### config.mk
export PLATFORM = ihp-sg13g2
export DESIGN_NAME = pattern_search_engine
export DESIGN_NICKNAME = d
export VERILOG_FILES = /design/src/rtl/pattern_search_engine.sv
export SDC_FILE = /design/constraint.sdc
export NUM_CORES = 1
export LEC_CHECK = 0
export BUFFER_PORTS_ARGS = -buffer_cell sg13g2_buf_2
export CELL_PAD_IN_SITES_DETAIL_PLACEMENT = 1
export CELL_PAD_IN_SITES_GLOBAL_PLACEMENT = 2
export CORE_UTILIZATION = 40
export DETAILED_ROUTE_END_ITERATION = 16
export PLACE_DENSITY = 0.89
export SETUP_SLACK_MARGIN = 0.05
export SYNTH_ARGS = -nofsm -noshare
export SYNTH_HDL_FRONTEND = slang
export SYNTH_SLANG_ARGS = --single-unit
### constraint.sdc
create_clock -name clk -period 4.7 [get_ports clk]
set_clock_uncertainty 0.15 [all_clocks]
set_input_delay 0.235 -clock clk [delete_from_list [all_inputs] [get_ports clk]]
set_output_delay 0.235 -clock clk [all_outputs]
set_load 0.02 [all_outputs]
### src/rtl/pattern_search_engine.sv
// Memory-mapped 5-bit pattern counter: scans a 32-byte message, counts pattern hits
// (in-byte, bytes-with-hit, all 252 windows) and writes the three totals back.
module pattern_search_engine #(
    parameter int MSG_BASE = 0,
    parameter int PAT_ADDR = 32,
    parameter int RES_ADDR = 33,
    parameter int AW       = 8
) (
    input  logic          clk,
    input  logic          reset,
    input  logic          start,
    output logic          done,
    output logic          busy,
    output logic [AW-1:0] mem_addr,
    output logic          mem_rd_en,
    input  logic [7:0]    mem_rdata,
    output logic          mem_wr_en,
    output logic [7:0]    mem_wdata
);

    typedef enum logic [2:0] {
        IDLE,
        RD_PAT,
        SCAN,
        WR_CTB,
        WR_CTO,
        WR_CTS,
        DONE
    } state_t;

    localparam logic [AW-1:0] MSG_A = AW'(MSG_BASE);
    localparam logic [AW-1:0] PAT_A = AW'(PAT_ADDR);
    localparam logic [AW-1:0] RES_A = AW'(RES_ADDR);

    state_t      state;
    logic        armed;
    logic [5:0]  k;
    logic [4:0]  pat;
    logic [7:0]  prev;
    logic [7:0]  ctb;
    logic [7:0]  cto;
    logic [7:0]  cts;

    logic [2:0]  in_cnt;
    logic [2:0]  cross_cnt;
    logic [11:0] win;
    logic [7:0]  ctb_next;
    logic [7:0]  cto_next;
    logic [7:0]  cts_next;

    // NOTE: every always_comb output is given a default first so no latch is inferred.
    always_comb begin
        in_cnt    = 3'd0;
        cross_cnt = 3'd0;
        win       = {prev[3:0], mem_rdata};
        for (int i = 0; i < 4; i++) begin
            if (mem_rdata[i +: 5] == pat) in_cnt = in_cnt + 3'd1;
            if (win[i + 4 +: 5] == pat)   cross_cnt = cross_cnt + 3'd1;
        end
        // Message byte 0 has no predecessor, so no crossing windows.
        if (k < 6'd2) cross_cnt = 3'd0;
        ctb_next = ctb + {5'd0, in_cnt};
        cto_next = cto + {7'd0, (in_cnt != 3'd0)};
        cts_next = cts + {5'd0, in_cnt} + {5'd0, cross_cnt};
    end

    // NOTE: sequential state uses non-blocking assignments only, so all flops see pre-edge values.
    always_ff @(posedge clk or negedge reset) begin
        if (!reset) begin
            state     <= IDLE;
            armed     <= 1'b0;
            k         <= 6'd0;
            pat       <= 5'd0;
            prev      <= 8'd0;
            ctb       <= 8'd0;
            cto       <= 8'd0;
            cts       <= 8'd0;
            done      <= 1'b0;
            busy      <= 1'b0;
            mem_addr  <= '0;
            mem_rd_en <= 1'b0;
            mem_wr_en <= 1'b0;
            mem_wdata <= 8'd0;
        end else begin
            // armed blocks a start that coincides with reset release.
            armed <= 1'b1;
            unique case (state)
                IDLE, DONE: begin
                    if (start && armed) begin
                        state     <= RD_PAT;
                        done      <= 1'b0;
                        busy      <= 1'b1;
                        k         <= 6'd0;
                        ctb       <= 8'd0;
                        cto       <= 8'd0;
                        cts       <= 8'd0;
                        mem_rd_en <= 1'b1;
                        mem_addr  <= PAT_A;
                    end
                end
                RD_PAT: begin
                    state     <= SCAN;
                    mem_rd_en <= 1'b1;
                    mem_addr  <= MSG_A;
                end
                SCAN: begin
                    if (k == 6'd0) begin
                        pat <= mem_rdata[4:0];
                    end else begin
                        ctb  <= ctb_next;
                        cto  <= cto_next;
                        cts  <= cts_next;
                        prev <= mem_rdata;
                    end
                    k <= k + 6'd1;
                    if (k == 6'd32) begin
                        state     <= WR_CTB;
                        mem_wr_en <= 1'b1;
                        mem_addr  <= RES_A;
                        mem_wdata <= ctb_next;
                    end else if (k == 6'd31) begin
                        mem_rd_en <= 1'b0;
                    end else begin
                        mem_addr <= MSG_A + AW'(k) + AW'(1);
                    end
                end
                WR_CTB: begin
                    state     <= WR_CTO;
                    mem_addr  <= RES_A + AW'(1);
                    mem_wdata <= cto;
                end
                WR_CTO: begin
                    state     <= WR_CTS;
                    mem_addr  <= RES_A + AW'(2);
                    mem_wdata <= cts;
                end
                WR_CTS: begin
                    state     <= DONE;
                    mem_wr_en <= 1'b0;
                    done      <= 1'b1;
                    busy      <= 1'b0;
                end
                default: state <= IDLE;
            endcase
        end
    end

endmodule

# After elaboration in Yosys (flattened, before gate mapping)
# Index checks and enable logic that the tools add are counted.
dict set report word_totals {
  regBits 63
  inputBits 11
  out_inout_bits 20
  wordCells 107
}
dict set report op_classes {
  addsub 12
  n_lt_le_gt_ge 1
  eq_ne 22
  mux 36
  bitwise 1
  reduce_logical 21
}
# cell count
set op_table {}
lappend op_table {{$mux 8} 8}
lappend op_table {{$pmux 8 s2} 3}
lappend op_table {{$eq 5x5->1} 8}
lappend op_table {{$pmux 8 s5} 1}
lappend op_table {{$mux 3} 9}
lappend op_table {{$add 8x3->8} 3}
lappend op_table {{$pmux 8 s3} 1}
lappend op_table {{$add 3x1->3 const B} 6}
lappend op_table {{$pmux 3 s6} 1}
lappend op_table {{$reduce_and 2->1} 7}
lappend op_table {{$pmux 6 s2} 1}
lappend op_table {{$ne 2x2->1 const B} 5}
lappend op_table {{$eq 3x3->1 const B} 3}
lappend op_table {{$reduce_bool 3->1} 3}
lappend op_table {{$add 8x1->8} 1}
lappend op_table {{$add 6x1->7 const B} 1}
lappend op_table {{$mux 1} 7}
lappend op_table {{$add 6x1->6 const B} 1}
lappend op_table {{$eq 3x2->1 const B} 2}
lappend op_table {{$eq 6x5->1 const B} 1}
lappend op_table {{$eq 6x6->1 const B} 1}
lappend op_table {{$logic_not 6->1} 1}
lappend op_table {{$lt 6x2->1 const B} 1}
lappend op_table {{$mux 6} 1}
lappend op_table {{12 further kinds} 17}

# Depth between registers and ports, before layout
# Gate-level depths: netlist of run 1.
dict set report depth {
  depth_word 12
  mapped_depth 14
  mapped_depth_nobuf 11
}

# Worst setup path before layout of run 1
# OpenSTA, ideal clock, no wires.
dict set report synth_timing {
  kind {input to register}
  start {input port mem_rdata[5]}
  end {register cts[4]}
  setup_time_ns 0.117
  arrival_time_ns 1.893
  t_required_ns 4.433
  path_slack_ns 2.540
  path_stages 14
  n_path_buf 3
  cell_sequence {buf_4 -> xor2_1 -> nor3_2 -> and2_1 -> buf_4 -> xnor2_1 -> xnor2_1 -> a22oi_1 -> buf_4 -> a221oi_1 -> nor4_2 -> or3_2 -> nor3_1 -> a21o_1}
}
dict set report synth_via {
  elab_chain_cells 12
  word_cells_on_any_way 22
  cone_classes {add/sub: 7; eq/ne: 5; mux: 10}
}
# element line
set synth_lines {}
lappend synth_lines {{start: declaration} 16} ;# input logic [7:0] mem_rdata,
lappend synth_lines {{$eq 5x5->1} 58} ;# if (win[i + 4 +: 5] == pat) cross_cnt = cross_cnt + 3'd1;
lappend synth_lines {{$mux 1} 58}
lappend synth_lines {{$add 3x1->3} 58}
lappend synth_lines {{$mux 3} 58}
lappend synth_lines {{$add 3x1->3} 58}
lappend synth_lines {{$mux 3} 58}
lappend synth_lines {{$add 3x1->3} 58}
lappend synth_lines {{$mux 3} 58}
lappend synth_lines {{$mux 3} 61} ;# if (k < 6'd2) cross_cnt = 3'd0;
lappend synth_lines {{$add 8x3->8 *} 64} ;# cts_next = cts + {5'd0, in_cnt} + {5'd0, cross_cnt};
lappend synth_lines {{$mux 8 *} 107} ;# if (k == 6'd0) begin
lappend synth_lines {{$pmux 8 s2 *} 87} ;# unique case (state)
lappend synth_lines {{end signal: assignment} 112} ;# cts <= cts_next;
lappend synth_lines {{end: declaration} 42} ;# logic [7:0] cts;
# Mark *: on every way between the ends. The rest lies on a longest branch, timed or not. The select of a mux whose other input is x is not followed.
# A chain may end at the register's enable or synchronous reset.

# Worst setup path in the final report of run 1
dict set report layout_timing {
  start {register pat[2]}
  end {register cts[7]}
}
dict set report layout_via {
  elab_chain_cells 12
  word_cells_on_any_way 27
  cone_classes {add/sub: 8; eq/ne: 8; mux: 11}
}
# element line
set layout_lines {}
lappend layout_lines {{start: declaration} 38} ;# logic [4:0] pat;
lappend layout_lines {{start signal: assignment} 108} ;# pat <= mem_rdata[4:0];
lappend layout_lines {{$eq 5x5->1, on equally long branches} {57, 58}}
lappend layout_lines {{$mux 1, on equally long branches} {57, 58}}
lappend layout_lines {{$add 3x1->3, on equally long branches} {57, 58}}
lappend layout_lines {{$mux 3, on equally long branches} {57, 58}}
lappend layout_lines {{$add 3x1->3, on equally long branches} {57, 58}}
lappend layout_lines {{$mux 3, on equally long branches} {57, 58}}
lappend layout_lines {{$add 3x1->3, on equally long branches} {57, 58}}
lappend layout_lines {{$mux 3, on equally long branches} {57, 58}}
lappend layout_lines {{$add 8x3->8 or $mux 3 (tied branches)} {64, 61}}
lappend layout_lines {{$add 8x3->8 *} 64}
lappend layout_lines {{$mux 8 *} 107}
lappend layout_lines {{$pmux 8 s2 *} 87}
# Marked as above.

==> parameters.txt, run 1 <==
Parameter                              Value

Timing
  Final clock period utilization by the worst path ... 0.599
  Max-fanout violation count ... 1
  Worst hold slack ... 0.0351 ns
  Actual transition at the worst max-transition pin ... 0.508 ns
  Fmax achieved ... 355 MHz
  Slew headroom ... 0.798
  Setup total negative slack ... 0 ns
  Fin. max-slew vios ... 0
  Fin crit period ... 2.82 ns
  Setup slack of the critical path after layout ... 1.88 ns
  Setup violation total in the final timing report ... 0
  Hold violation total from the final report ... 0
  Setup repair after global routing missed its margin ... no

Drt
  Metal3 Routed Length ... 6.45 mm
  Detailed Route WL ... 15.0 mm
  Routed length per instance ... 26.9 um
  Length of the first detailed-routing pass in iterations ... 4
  Vias per cell ... 6.46
  DRT iter0 DRCs ... 136
  Total number of vias ... 3589
  Routed Metal2 length ... 8.31 mm
  Remaining routing DRC violations ... 0
  Antenna Nets Post-Route ... 0
  Sum of Metal4 wire segment lengths after detailed routing ... 192 um

GRT
  Via count of the first global-routing pass ... 3795
  Tot GR Track Use ... 0.0684
  Global-route wire length before repair ... 24.6 mm
  Number of antenna violations at the first check in global routing ... 0
  Gr ovfl total ... 0
  Largest net degree at the start of global routing ... 17

Placed design
  Port Buffer Count ... 29
  Placed cell areas ... 0.00776 mm2
  Setup Slack @ Placement ... 1.92 ns
  Weighted congestion reported at the end of routability-driven placement ... 0.471
  Detail Placement HPWL ... 11.7 mm
  Number of cells after detailed placement ... 535

Pwr
  Leak pwr ... 690 nW
  Clock power frac ... 0.282
  Internal power of the cells ... 1.73 mW
  P per Cell Area ... 292 mW/mm2
  Worst VDD drop ... 4270 uV
  Overall power of the completed layout ... 2.50 mW
  Reported net switching power ... 765 uW
  Gate power share ... 0.328
  Sequential share of power ... 0.390
  Sw frac ... 0.306

Layout
  Final-layout fill cell count ... 1380
  Post-route cell area ... 0.00855 mm2
  Share of post-route cells with drive strength above 1 ... 0.101
  Syn-to-layout area delta ... 7.11%
  Count of non-filler cells in the finished layout ... 556
  N_diodes ... 0
  Count of nets after finishing ... 567
  Layout Utilization ... 0.435

Floorplan
  Starting density of the core ... 0.406
  Std-Cell Core Area ... 0.0197 mm2
  Width of the chip ... 176 um
  Number of placement rows ... 37
  Count of pins on the block boundary ... 31
  Die extent in y ... 176 um
  Number of well taps ... 0
  Die area ... 0.0311 mm2

Clock network
  Clock-pin transition on the worst setup and hold timing paths ... 0.03 ns
  Clock Latency Late Sink ... 0.29 ns
  H-tree lvl count ... 4
  Clock tree from TritonCTS ... built
  Number of buffers between clock root and the deepest sink ... 2
  Total CTS buffers ... 17
  Number of setup buffers added after CTS ... 0
  Number of clock sinks ... 62
  Root Buffer Master ... sg13g2_buf_8

Worst setup path
  Worst r2r path cells ... 12
  Endpoint required time on the critical path ... 4.71 ns
  Number of cells on the critical path ... 12
  Crit path DAT ... 2.82 ns
  Cell family with most CP delay ... simple AND/OR/NAND/NOR gates
  Start point of the critical path ... pat[2]
  Classification of the worst setup path ... flop to flop
  Highest cell delay on the worst timing path ... 0.38 ns
  Critical Path Slowest Stage Cell ... sg13g2_nand3_1
  Crit path launch type ... flop
  CP Cell Sequence ... buf_1 > xor2_1 > nor3_2 > and2_1 > xor2_1 > xnor2_1 > nand3_1 > a221oi_1 > nor4_2 > nor3_2 > nand4_1 > a21oi_1
  Capturing point of the worst reg2reg path ... cts[7]
  Number of buffers and inverters on the critical path ... 1
  Maximum fanout encountered on the critical timing path ... 7
  Setup crit end kind ... flop
  Origin of the critical flop-to-flop path ... pat[2]
  Setup slack of the most critical reg-to-reg path ... 1.88 ns

Yosys
  Total of warnings raised by yosys ... 1
  Synthesized instance count ... 530
  Yosys top cell by area ... sg13g2_dfrbpq_1
  Number of distinct standard cells referenced by the synthesized netlist ... 36
  Cell area after synthesis ... 0.00799 mm2
  Main area contributors after synthesis ... sg13g2_dfrbpq_1 38%, sg13g2_xor2_1 8.4%, sg13g2_o21ai_1 6.4%
  Flip-flop and latch count after synthesis ... 62
  Avg Synthesized Cell Area ... 15.1 um2
  Portion of synthesized cell area occupied by the leading cell type ... 0.380
  Number of nets in the synthesized netlist ... 541
  Share of synthesized area occupied by flip-flops and latches ... 0.380
  Main synth FF type ... sg13g2_dfrbpq_1

Hold path
  Critical hold path startpoint ... mem_rdata[1]
  Path class of the lowest-slack min-delay path ... primary input to flop
  Capture endpoint of the worst hold path ... prev[1]
  Worst hold path depth ... 2

Outcome
  Failing checks ... fanout limit
  Status ... finished, violations left

Job
  Max-cap violations ... 0
metal layers:
metal,up-vias,global-route usage,part of all wire
Metal2,1654,0.178,0.56
Metal4,2,0,0.013
Metal1,1891,-,-
Metal3,42,0.104,0.43
Metal5,-,0,0.00020
Yosys cell counts, types with 2 or more instances:
master	instances
sg13g2_a22oi_1	11
sg13g2_or3_1	4
sg13g2_xor2_1	46
sg13g2_nand4_1	8
sg13g2_xnor2_1	23
sg13g2_buf_4	12
sg13g2_nor3_2	6
sg13g2_a21oi_1	27
sg13g2_and4_1	2
sg13g2_nand3_1	19
sg13g2_buf_8	9
sg13g2_and2_1	22
sg13g2_buf_1	27
sg13g2_a221oi_1	13
sg13g2_inv_1	21
sg13g2_nand2_1	58
sg13g2_nor3_1	21
sg13g2_nor2_1	31
sg13g2_buf_2	2
sg13g2_nand3b_1	2
sg13g2_dfrbpq_1	62
sg13g2_nand2b_1	6
sg13g2_o21ai_1	56
sg13g2_nor2b_1	2
sg13g2_a21o_1	12
sg13g2_or2_1	5
sg13g2_mux2_1	9
sg13g2_buf_16	2
sg13g2_nor4_1	5
placed cells by master (no fill, tap or decap), drive strengths merged, types with 5 or more instances in the layout:
| master | netlist | final |
|---|---|---|
| a22oi | 11 | 11 |
| nand2b | 6 | 6 |
| inv | 21 | 23 |
| and2 | 22 | 22 |
| xor2 | 46 | 46 |
| buf | 52 | 74 |
| nor2 | 32 | 32 |
| xnor2 | 23 | 23 |
| nand4 | 8 | 8 |
| a221oi | 13 | 13 |
| mux2 | 10 | 10 |
| nor3 | 27 | 27 |
| nor4 | 6 | 6 |
| or3 | 5 | 5 |
| or2 | 5 | 5 |
| a21oi | 27 | 27 |
| nand3 | 19 | 19 |
| o21ai | 56 | 56 |
| dfrbpq | 62 | 62 |
| nand2 | 58 | 58 |
| a21o | 12 | 12 |
sequential cells by signal, summed over array words and instances (netlist names):
signal / flops
ctb: 8
mem_addr: 7
mem_wdata: 8
busy: 1
cts: 8
prev: 4
cto: 8
pat: 5
mem_wr_en: 1
done: 1
mem_rd_en: 1
armed: 1
k: 6
state: 3
worst max-delay path by stage:
stage          endpoint
6_report         cts[7]
5_1_grt          cts[7]
4_1_cts          cts[7]
3_5_place_dp     cts[7]
3_3_place_gp     cts[7]
2_1_floorplan    cts[4]
repair_timing:
item,in CTS,in global routing
gates resized for setup,0,0
endpoints found under the hold margin,4,0
hold buffers,2,0
endpoints found under the setup margin,0,0
cell type report:
class                           count  area, um2  area share
Tie cell                            2       14.5     0.00170
Sequential cell                    62       3040       0.355
Inverter                           21        114      0.0134
Timing Repair Buffer               59        499      0.0583
Clock buffer                       17        749      0.0876
Multi-Input combinational cell    393       4130       0.483
Clock inverter                      2       10.9     0.00127
cell families (layout without fill, tap and decap cells):
kind of cell,count (synthesis),after routing,share of synthesized area
AOI/OAI and AO/OA,119,119,0.152
xor gates and xnor gates,69,69,0.125
buffers and inverters,73,99,0.101
DFF,62,62,0.380
muxes,10,10,0.0229
other,2,2,0.00182
and+or+nand+nor,195,195,0.217
power groups by stage:
| stage | combinational, mW | clock [mW] | sequential [mW] |
|---|---|---|---|
| 2_1_floorplan | 0.674 | 0 | 0.992 |
| 3_3_place_gp | 0.796 | 0 | 0.978 |
| 3_5_place_dp | 0.821 | 0 | 0.983 |
| 4_1_cts | 0.825 | 0.717 | 0.977 |
| 5_1_grt | 0.921 | 0.738 | 0.989 |
| 6_report | 0.818 | 0.705 | 0.975 |
No activity file was read; power rests on OpenSTA's default activity.
==> run 2: changes to the inputs <==
CORE_UTILIZATION = 37   (was 40)
PLACE_DENSITY = 0.87   (was 0.89)
clock period = 2.3 ns   (was 4.7 ns; I/O delays follow)
==> parameters.txt, run 2 (same netlist as run 1, synthesis figures left out) <==
Parameter                              Value

Pwr
  Worst VDD drop ... 9660 uV (was 4270 uV)
  Overall power of the completed layout ... 5.50 mW (was 2.50 mW)
  P per Cell Area ... 587 mW/mm2 (was 292 mW/mm2)
  Leak pwr ... 725 nW (was 690 nW)

Timing
  Hold violation total from the final report ... 0 (unchanged)
  Actual transition at the worst max-transition pin ... 0.453 ns (was 0.508 ns)
  Slew headroom ... 0.819 (was 0.798)
  Fin crit period ... 2.27 ns (was 2.82 ns)
  Max-fanout violation count ... 1 (unchanged)
  Fin. max-slew vios ... 0 (unchanged)
  Final clock period utilization by the worst path ... 0.988 (was 0.599)
  Setup violation total in the final timing report ... 0 (unchanged)
  Worst hold slack ... 0.134 ns (was 0.0351 ns)
  Fmax achieved ... 440 MHz (was 355 MHz)
  Setup repair after global routing missed its margin ... yes (was no)

Layout
  Count of non-filler cells in the finished layout ... 627 (was 556)
  Syn-to-layout area delta ... 17.2% (was 7.11%)
  N_diodes ... 0 (unchanged)
  Multi-input gate area ... 0.00425 mm2 (was 0.00413 mm2)
  Sequential cell area ... 0.00305 mm2 (was 0.00304 mm2)
  Post-route cell area ... 0.00936 mm2 (was 0.00855 mm2)
  Count of nets after finishing ... 638 (was 567)
  Most frequent standard cell in the layout excluding fill and tap cells ... sg13g2_buf_1 (was sg13g2_dfrbpq_1)
  Most used cells in the layout excluding fill and tap cells ... 82 x sg13g2_buf_1, 57 x sg13g2_nand2_1, 57 x sg13g2_dfrbpq_1 (was 62 x sg13g2_dfrbpq_1, 58 x sg13g2_nand2_1, 56 x sg13g2_o21ai_1)
  Share of post-route cells with drive strength above 1 ... 0.158 (was 0.101)
  Final-layout fill cell count ... 1491 (was 1380)

Worst setup path
  CP Cell Sequence ... buf_8 > xor2_1 > nor3_2 > buf_1 > a22oi_1 > or3_1 > a221oi_1 > buf_2 > buf_1 > nor2_2 > a221oi_1 > nor4_2 > nor3_2 > buf_1 > nand3_1 > nand3_1 (was buf_1 > xor2_1 > nor3_2 > and2_1 > xor2_1 > xnor2_1 > nand3_1 > a221oi_1 > nor4_2 > nor3_2 > nand4_1 > a21oi_1)
  Crit path launch type ... flop (unchanged)
  Setup slack of the most critical reg-to-reg path ... 0.03 ns (was 1.88 ns)
  Crit path DAT ... 2.30 ns (was 2.82 ns)
  Endpoint required time on the critical path ... 2.32 ns (was 4.71 ns)
  Critical Path Slowest Stage Cell ... sg13g2_dfrbpq_2 (was sg13g2_nand3_1)
  Capturing point of the worst reg2reg path ... cts[5] (was cts[7])
  Origin of the critical flop-to-flop path ... pat[0] (was pat[2])
  Classification of the worst setup path ... flop to flop (unchanged)
  Highest cell delay on the worst timing path ... 0.21 ns (was 0.38 ns)
  Maximum fanout encountered on the critical timing path ... 6 (was 7)
  Most Frequent Cell on Critical Path ... sg13g2_buf_1
  Worst r2r path cells ... 16 (was 12)
  Setup crit end kind ... flop (unchanged)

Drt
  Length of the first detailed-routing pass in iterations ... 4 (unchanged)
  Sum of Metal4 wire segment lengths after detailed routing ... 443 um (was 192 um)
  Detailed Route WL ... 17.5 mm (was 15.0 mm)
  Remaining routing DRC violations ... 0 (unchanged)
  Routed Metal2 length ... 9.71 mm (was 8.31 mm)
  DRT iter0 DRCs ... 278 (was 136)
  Vias per cell ... 6.34 (was 6.46)
  Metal3 Routed Length ... 7.35 mm (was 6.45 mm)
  Routed length per instance ... 27.9 um (was 26.9 um)
  Uppermost layer routed ... Metal4 (was Metal5)
  Total number of vias ... 3978 (was 3589)
  Antenna Nets Post-Route ... 0 (unchanged)

Clock network
  Clock-pin transition on the worst setup and hold timing paths ... 0.03 ns (about the same)
  Clock Latency Late Sink ... 0.29 ns (about the same)
  Clock tree from TritonCTS ... built (unchanged)
  Number of buffers between clock root and the deepest sink ... 2 (unchanged)
  Number of clock sinks ... 62 (unchanged)
  Root Buffer Master ... sg13g2_buf_8 (unchanged)
  H-tree lvl count ... 4 (unchanged)
  Total CTS buffers ... 17 (unchanged)

GRT
  Number of antenna violations at the first check in global routing ... 0 (unchanged)
  Tot GR Track Use ... 0.0703 (was 0.0684)
  Via count of the first global-routing pass ... 4088 (was 3795)
  Global-route wire length before repair ... 26.8 mm (was 24.6 mm)
  Gr ovfl total ... 0 (unchanged)
  Largest net degree at the start of global routing ... 17 (unchanged)

Outcome
  Status ... finished, violations left (unchanged)
  Failing checks ... fanout limit (unchanged)

Hold path
  Capture endpoint of the worst hold path ... mem_addr[0] (was prev[1])
  Path class of the lowest-slack min-delay path ... flop to flop (was primary input to flop)
  Worst hold path depth ... 2 (unchanged)
  Critical hold path startpoint ... mem_addr[0] (was mem_rdata[1])

Floorplan
  Number of placement rows ... 38 (was 37)
  Count of pins on the block boundary ... 31 (unchanged)
  Width of the chip ... 182 um (was 176 um)
  Die extent in y ... 182 um (was 176 um)
  Number of well taps ... 0 (unchanged)
  Std-Cell Core Area ... 0.0210 mm2 (was 0.0197 mm2)
  Starting density of the core ... 0.380 (was 0.406)
  Die area ... 0.0331 mm2 (was 0.0311 mm2)

Placed design
  Port Buffer Count ... 29 (unchanged)
  Weighted congestion reported at the end of routability-driven placement ... 0.472 (was 0.471)
  Placed cell areas ... 0.00795 mm2 (was 0.00776 mm2)
  Detail Placement HPWL ... 12.5 mm (was 11.7 mm)
  Number of cells after detailed placement ... 556 (was 535)

Job
  Max-cap violations ... 0 (unchanged)
[run 2: where the power goes]
| part | internal, mW | switching [mW] |
|---|---|---|
| Sequential | 1.86 | 0.181 |
| Combinational | 0.847 | 1.15 |
| Clock | 1.04 | 0.419 |
| Total | 3.75 | 1.75 |
[run 2: worst max-delay path: cells and delay by family (launching register included)]
family                 cells  cell delay (ns)
buffers and inverters      5             0.54
AND/OR/NAND/NOR            7             0.75
AO/OA/AOI/OAI              3             0.39
XOR/XNOR                   1             0.11
flip-flops                 1             0.21
[run 2: timing repair]
item / 4_1_cts / 5_1_grt
hold buffers: 7 / 0
resized for setup: 14 / 30
pin swaps: 8 / 36
hold endpoints to repair: 14 / 0
setup buffers: 13 / 33
endpoints found under the setup margin: 6 / 18
[run 2: worst max-delay path by stage]
stage,cells after the start,to,start
after detailed placement,13,cts[7],pat[3]
final,16,cts[5],pat[0]
after floorplan,14,cts[4],pat[0]
after global placement,12,cts[4],pat[3]
after global routing,15,cts[3],pat[0]
after CTS,12,cts[7],pat[0]
[run 2: area by class of cell]
| class | count | area share |
|---|---|---|
| Multi-Input combinational cell | 393 | 0.455 |
| Timing Repair Buffer | 130 | 0.125 |
| Clock inverter | 2 | 0.00116 |
| Sequential cell | 62 | 0.325 |
| Clock buffer | 17 | 0.0801 |
| Tie cell | 2 | 0.00155 |
| Inverter | 21 | 0.0122 |
[run 2: per-layer routing]
metal / vias up / track usage
Metal4: 0 / 0.00122
Metal2: 1867 / 0.178
Metal3: 78 / 0.110
Metal5: - / 0
Metal1: 2033 / -
[run 2: stage by stage]
step	worst slack, ns	util	setup TNS, ns
floorplan	0.150	-	0
global placement	0.0119	0.378	0
CTS	0.0548	0.427	0
global route	-0.132	0.445	-0.630
detailed placement	-0.125	0.378	-0.530
finish	0.0284	0.445	0
==> run 3: changes to the inputs <==
CORE_ASPECT_RATIO = 0.9   (was unset)
HOLD_SLACK_MARGIN = 0.08   (was unset)
==> parameters.txt, run 3 (same netlist as run 1, synthesis figures left out) <==
Parameter                              Value

Placed design
  Port Buffer Count ... 29 (unchanged)
  Weighted congestion reported at the end of routability-driven placement ... 0.451 (was 0.472)
  Detail Placement HPWL ... 12.4 mm (was 12.5 mm)

GRT
  Largest net degree at the start of global routing ... 17 (unchanged)
  Via count of the first global-routing pass ... 4134 (was 4088)
  Tot GR Track Use ... 0.0713 (was 0.0703)
  Global-route wire length before repair ... 27.6 mm (was 26.8 mm)
  Number of antenna violations at the first check in global routing ... 0 (unchanged)
  Gr ovfl total ... 0 (unchanged)

Timing
  Actual transition at the worst max-transition pin ... 0.342 ns (was 0.453 ns)
  Setup violation total in the final timing report ... 6 (was 0)
  Final clock period utilization by the worst path ... 1.02 (was 0.988)
  Slew headroom ... 0.863 (was 0.819)
  Max-fanout violation count ... 1 (unchanged)
  Fin. max-slew vios ... 0 (unchanged)
  Hold violation total from the final report ... 0 (unchanged)
  Fin crit period ... 2.35 ns (was 2.27 ns)
  Worst hold slack ... 0.133 ns (was 0.134 ns)
  Fmax achieved ... 426 MHz (was 440 MHz)
  Setup repair after global routing missed its margin ... yes (unchanged)
  Setup slack of the critical path after layout ... -0.0489 ns (was 0.0284 ns)

Clock network
  Clock tree from TritonCTS ... built (unchanged)
  Clock-pin transition on the worst setup and hold timing paths ... 0.03 ns (about the same)
  Total CTS buffers ... 17 (unchanged)
  Number of buffers between clock root and the deepest sink ... 2 (unchanged)
  Root Buffer Master ... sg13g2_buf_8 (unchanged)
  Clock Latency Late Sink ... 0.30 ns (was 0.29 ns)
  H-tree lvl count ... 4 (unchanged)
  Number of clock sinks ... 62 (unchanged)

Layout
  Final-layout fill cell count ... 1484 (was 1491)
  N_diodes ... 0 (unchanged)
  Syn-to-layout area delta ... 17.9% (was 17.2%)
  Count of nets after finishing ... 653 (was 638)
  Most frequent standard cell in the layout excluding fill and tap cells ... sg13g2_buf_1 (unchanged)
  Share of post-route cells with drive strength above 1 ... 0.157 (was 0.158)
  Most used cells in the layout excluding fill and tap cells ... 86 x sg13g2_buf_1, 59 x sg13g2_dfrbpq_1, 56 x sg13g2_o21ai_1 (was 82 x sg13g2_buf_1, 57 x sg13g2_nand2_1, 57 x sg13g2_dfrbpq_1)

Floorplan
  Number of well taps ... 0 (unchanged)
  Count of pins on the block boundary ... 31 (unchanged)
  Die extent in y ... 174 um (was 182 um)
  Starting density of the core ... 0.380 (about the same)
  Std-Cell Core Area ... 0.0210 mm2 (about the same)
  Die area ... 0.0331 mm2 (about the same)
  Number of placement rows ... 36 (was 38)
  Width of the chip ... 190 um (was 182 um)

Drt
  DRT iter0 DRCs ... 236 (was 278)
  Routed length per instance ... 27.6 um (was 27.9 um)
  Length of the first detailed-routing pass in iterations ... 4 (unchanged)
  Vias per cell ... 6.32 (was 6.34)
  Antenna Nets Post-Route ... 0 (unchanged)
  Total number of vias ... 4057 (was 3978)
  Remaining routing DRC violations ... 0 (unchanged)
  Detailed Route WL ... 17.7 mm (was 17.5 mm)

Worst setup path
  Classification of the worst setup path ... flop to flop (unchanged)
  Setup crit end kind ... flop (unchanged)
  Maximum fanout encountered on the critical timing path ... 8 (was 6)
  Endpoint required time on the critical path ... 2.33 ns (was 2.32 ns)
  Crit path DAT ... 2.38 ns (was 2.30 ns)
  Crit path launch type ... flop (unchanged)

Hold path
  Path class of the lowest-slack min-delay path ... flop to flop (unchanged)

Pwr
  P per Cell Area ... 584 mW/mm2 (was 587 mW/mm2)
  Worst VDD drop ... 5480 uV (was 9660 uV)
  Overall power of the completed layout ... 5.50 mW (about the same)
  Leak pwr ... 719 nW (was 725 nW)

Outcome
  Failing checks ... fanout limit, setup timing (was fanout limit)
  Status ... finished, violations left (unchanged)

Job
  Max-cap violations ... 0 (unchanged)
## run 3: what timing repair did
item | CTS | global route
resized for setup | 18 | 26
setup endpoints to repair | 14 | 21
hold buffers | 7 | 0
cloned | 0 | 0
pin swaps | 14 | 36
setup buffers | 30 | 29
endpoints found under the hold margin | 20 | 0
## run 3: worst paths after layout
kind / cells past startpoint / slack, ns / start / to
worst max-delay path: 16 / -0.05 / pat[0] / cts[5]
worst min-delay path: 2 / 0.13 / mem_addr[3] / mem_addr[3]
worst max register to register: 16 / -0.05 / pat[0] / cts[5]
worst min register to register: 2 / 0.13 / mem_addr[3] / mem_addr[3]
max in group asynchronous: 5 / 1.03 / reset / cts[3]
min in group asynchronous: 2 / 0.29 / reset / done
## run 3: layout make-up
type / count / area [um2] / area share
inverter: 21 / 114 / 0.0121
tie: 2 / 14.5 / 0.00154
timing repair buffer: 145 / 1280 / 0.135
clock buffer: 17 / 749 / 0.0796
sequential: 62 / 3040 / 0.323
clock inverter: 2 / 10.9 / 0.00116
multi-input combinational: 393 / 4210 / 0.447
## run 3: stage by stage
step                      cell area [um2]   util  setup slack, ns  std cells  setup TNS (ns)
final                                9420  0.448          -0.0489        642          -0.123
after global routing                 9420  0.448           -0.154        642          -0.966
after CTS                            9130  0.434           0.0426        618               0
after detailed placement             7990  0.380           -0.105        563          -0.302
after global placement               7990  0.380           0.0764        563               0
after floorplan                      7990      -            0.150        530               0
## run 3: critical path: stages, from the launching register on
cell and delay, ns:
sg13g2_dfrbpq_2 0.20, sg13g2_buf_8 0.09, sg13g2_buf_1 0.09, sg13g2_xor2_1 0.11, sg13g2_nor2_1 0.11, sg13g2_and2_2 0.15, sg13g2_xor2_1 0.13, sg13g2_xnor2_1 0.16
sg13g2_buf_1 0.11, sg13g2_a22oi_1 0.10, sg13g2_a221oi_1 0.23, sg13g2_nor4_2 0.11, sg13g2_nor3_2 0.15, sg13g2_buf_2 0.12, sg13g2_buf_1 0.08, sg13g2_nand3_1 0.08
sg13g2_nand3_1 0.05
## run 3: where the power goes
| group | internal [mW] | switching [mW] |
|---|---|---|
| Combinational | 0.868 | 1.19 |
| Clock | 1.04 | 0.396 |
| Sequential | 1.85 | 0.158 |
## run 3: layer usage
layer / wire length, um / global-route usage / share of wire
Metal2: 9610 / 0.187 / 0.54
Metal3: 7720 / 0.107 / 0.44
Metal4: 411 / 0 / 0.023
Metal5: 0 / 0 / 0
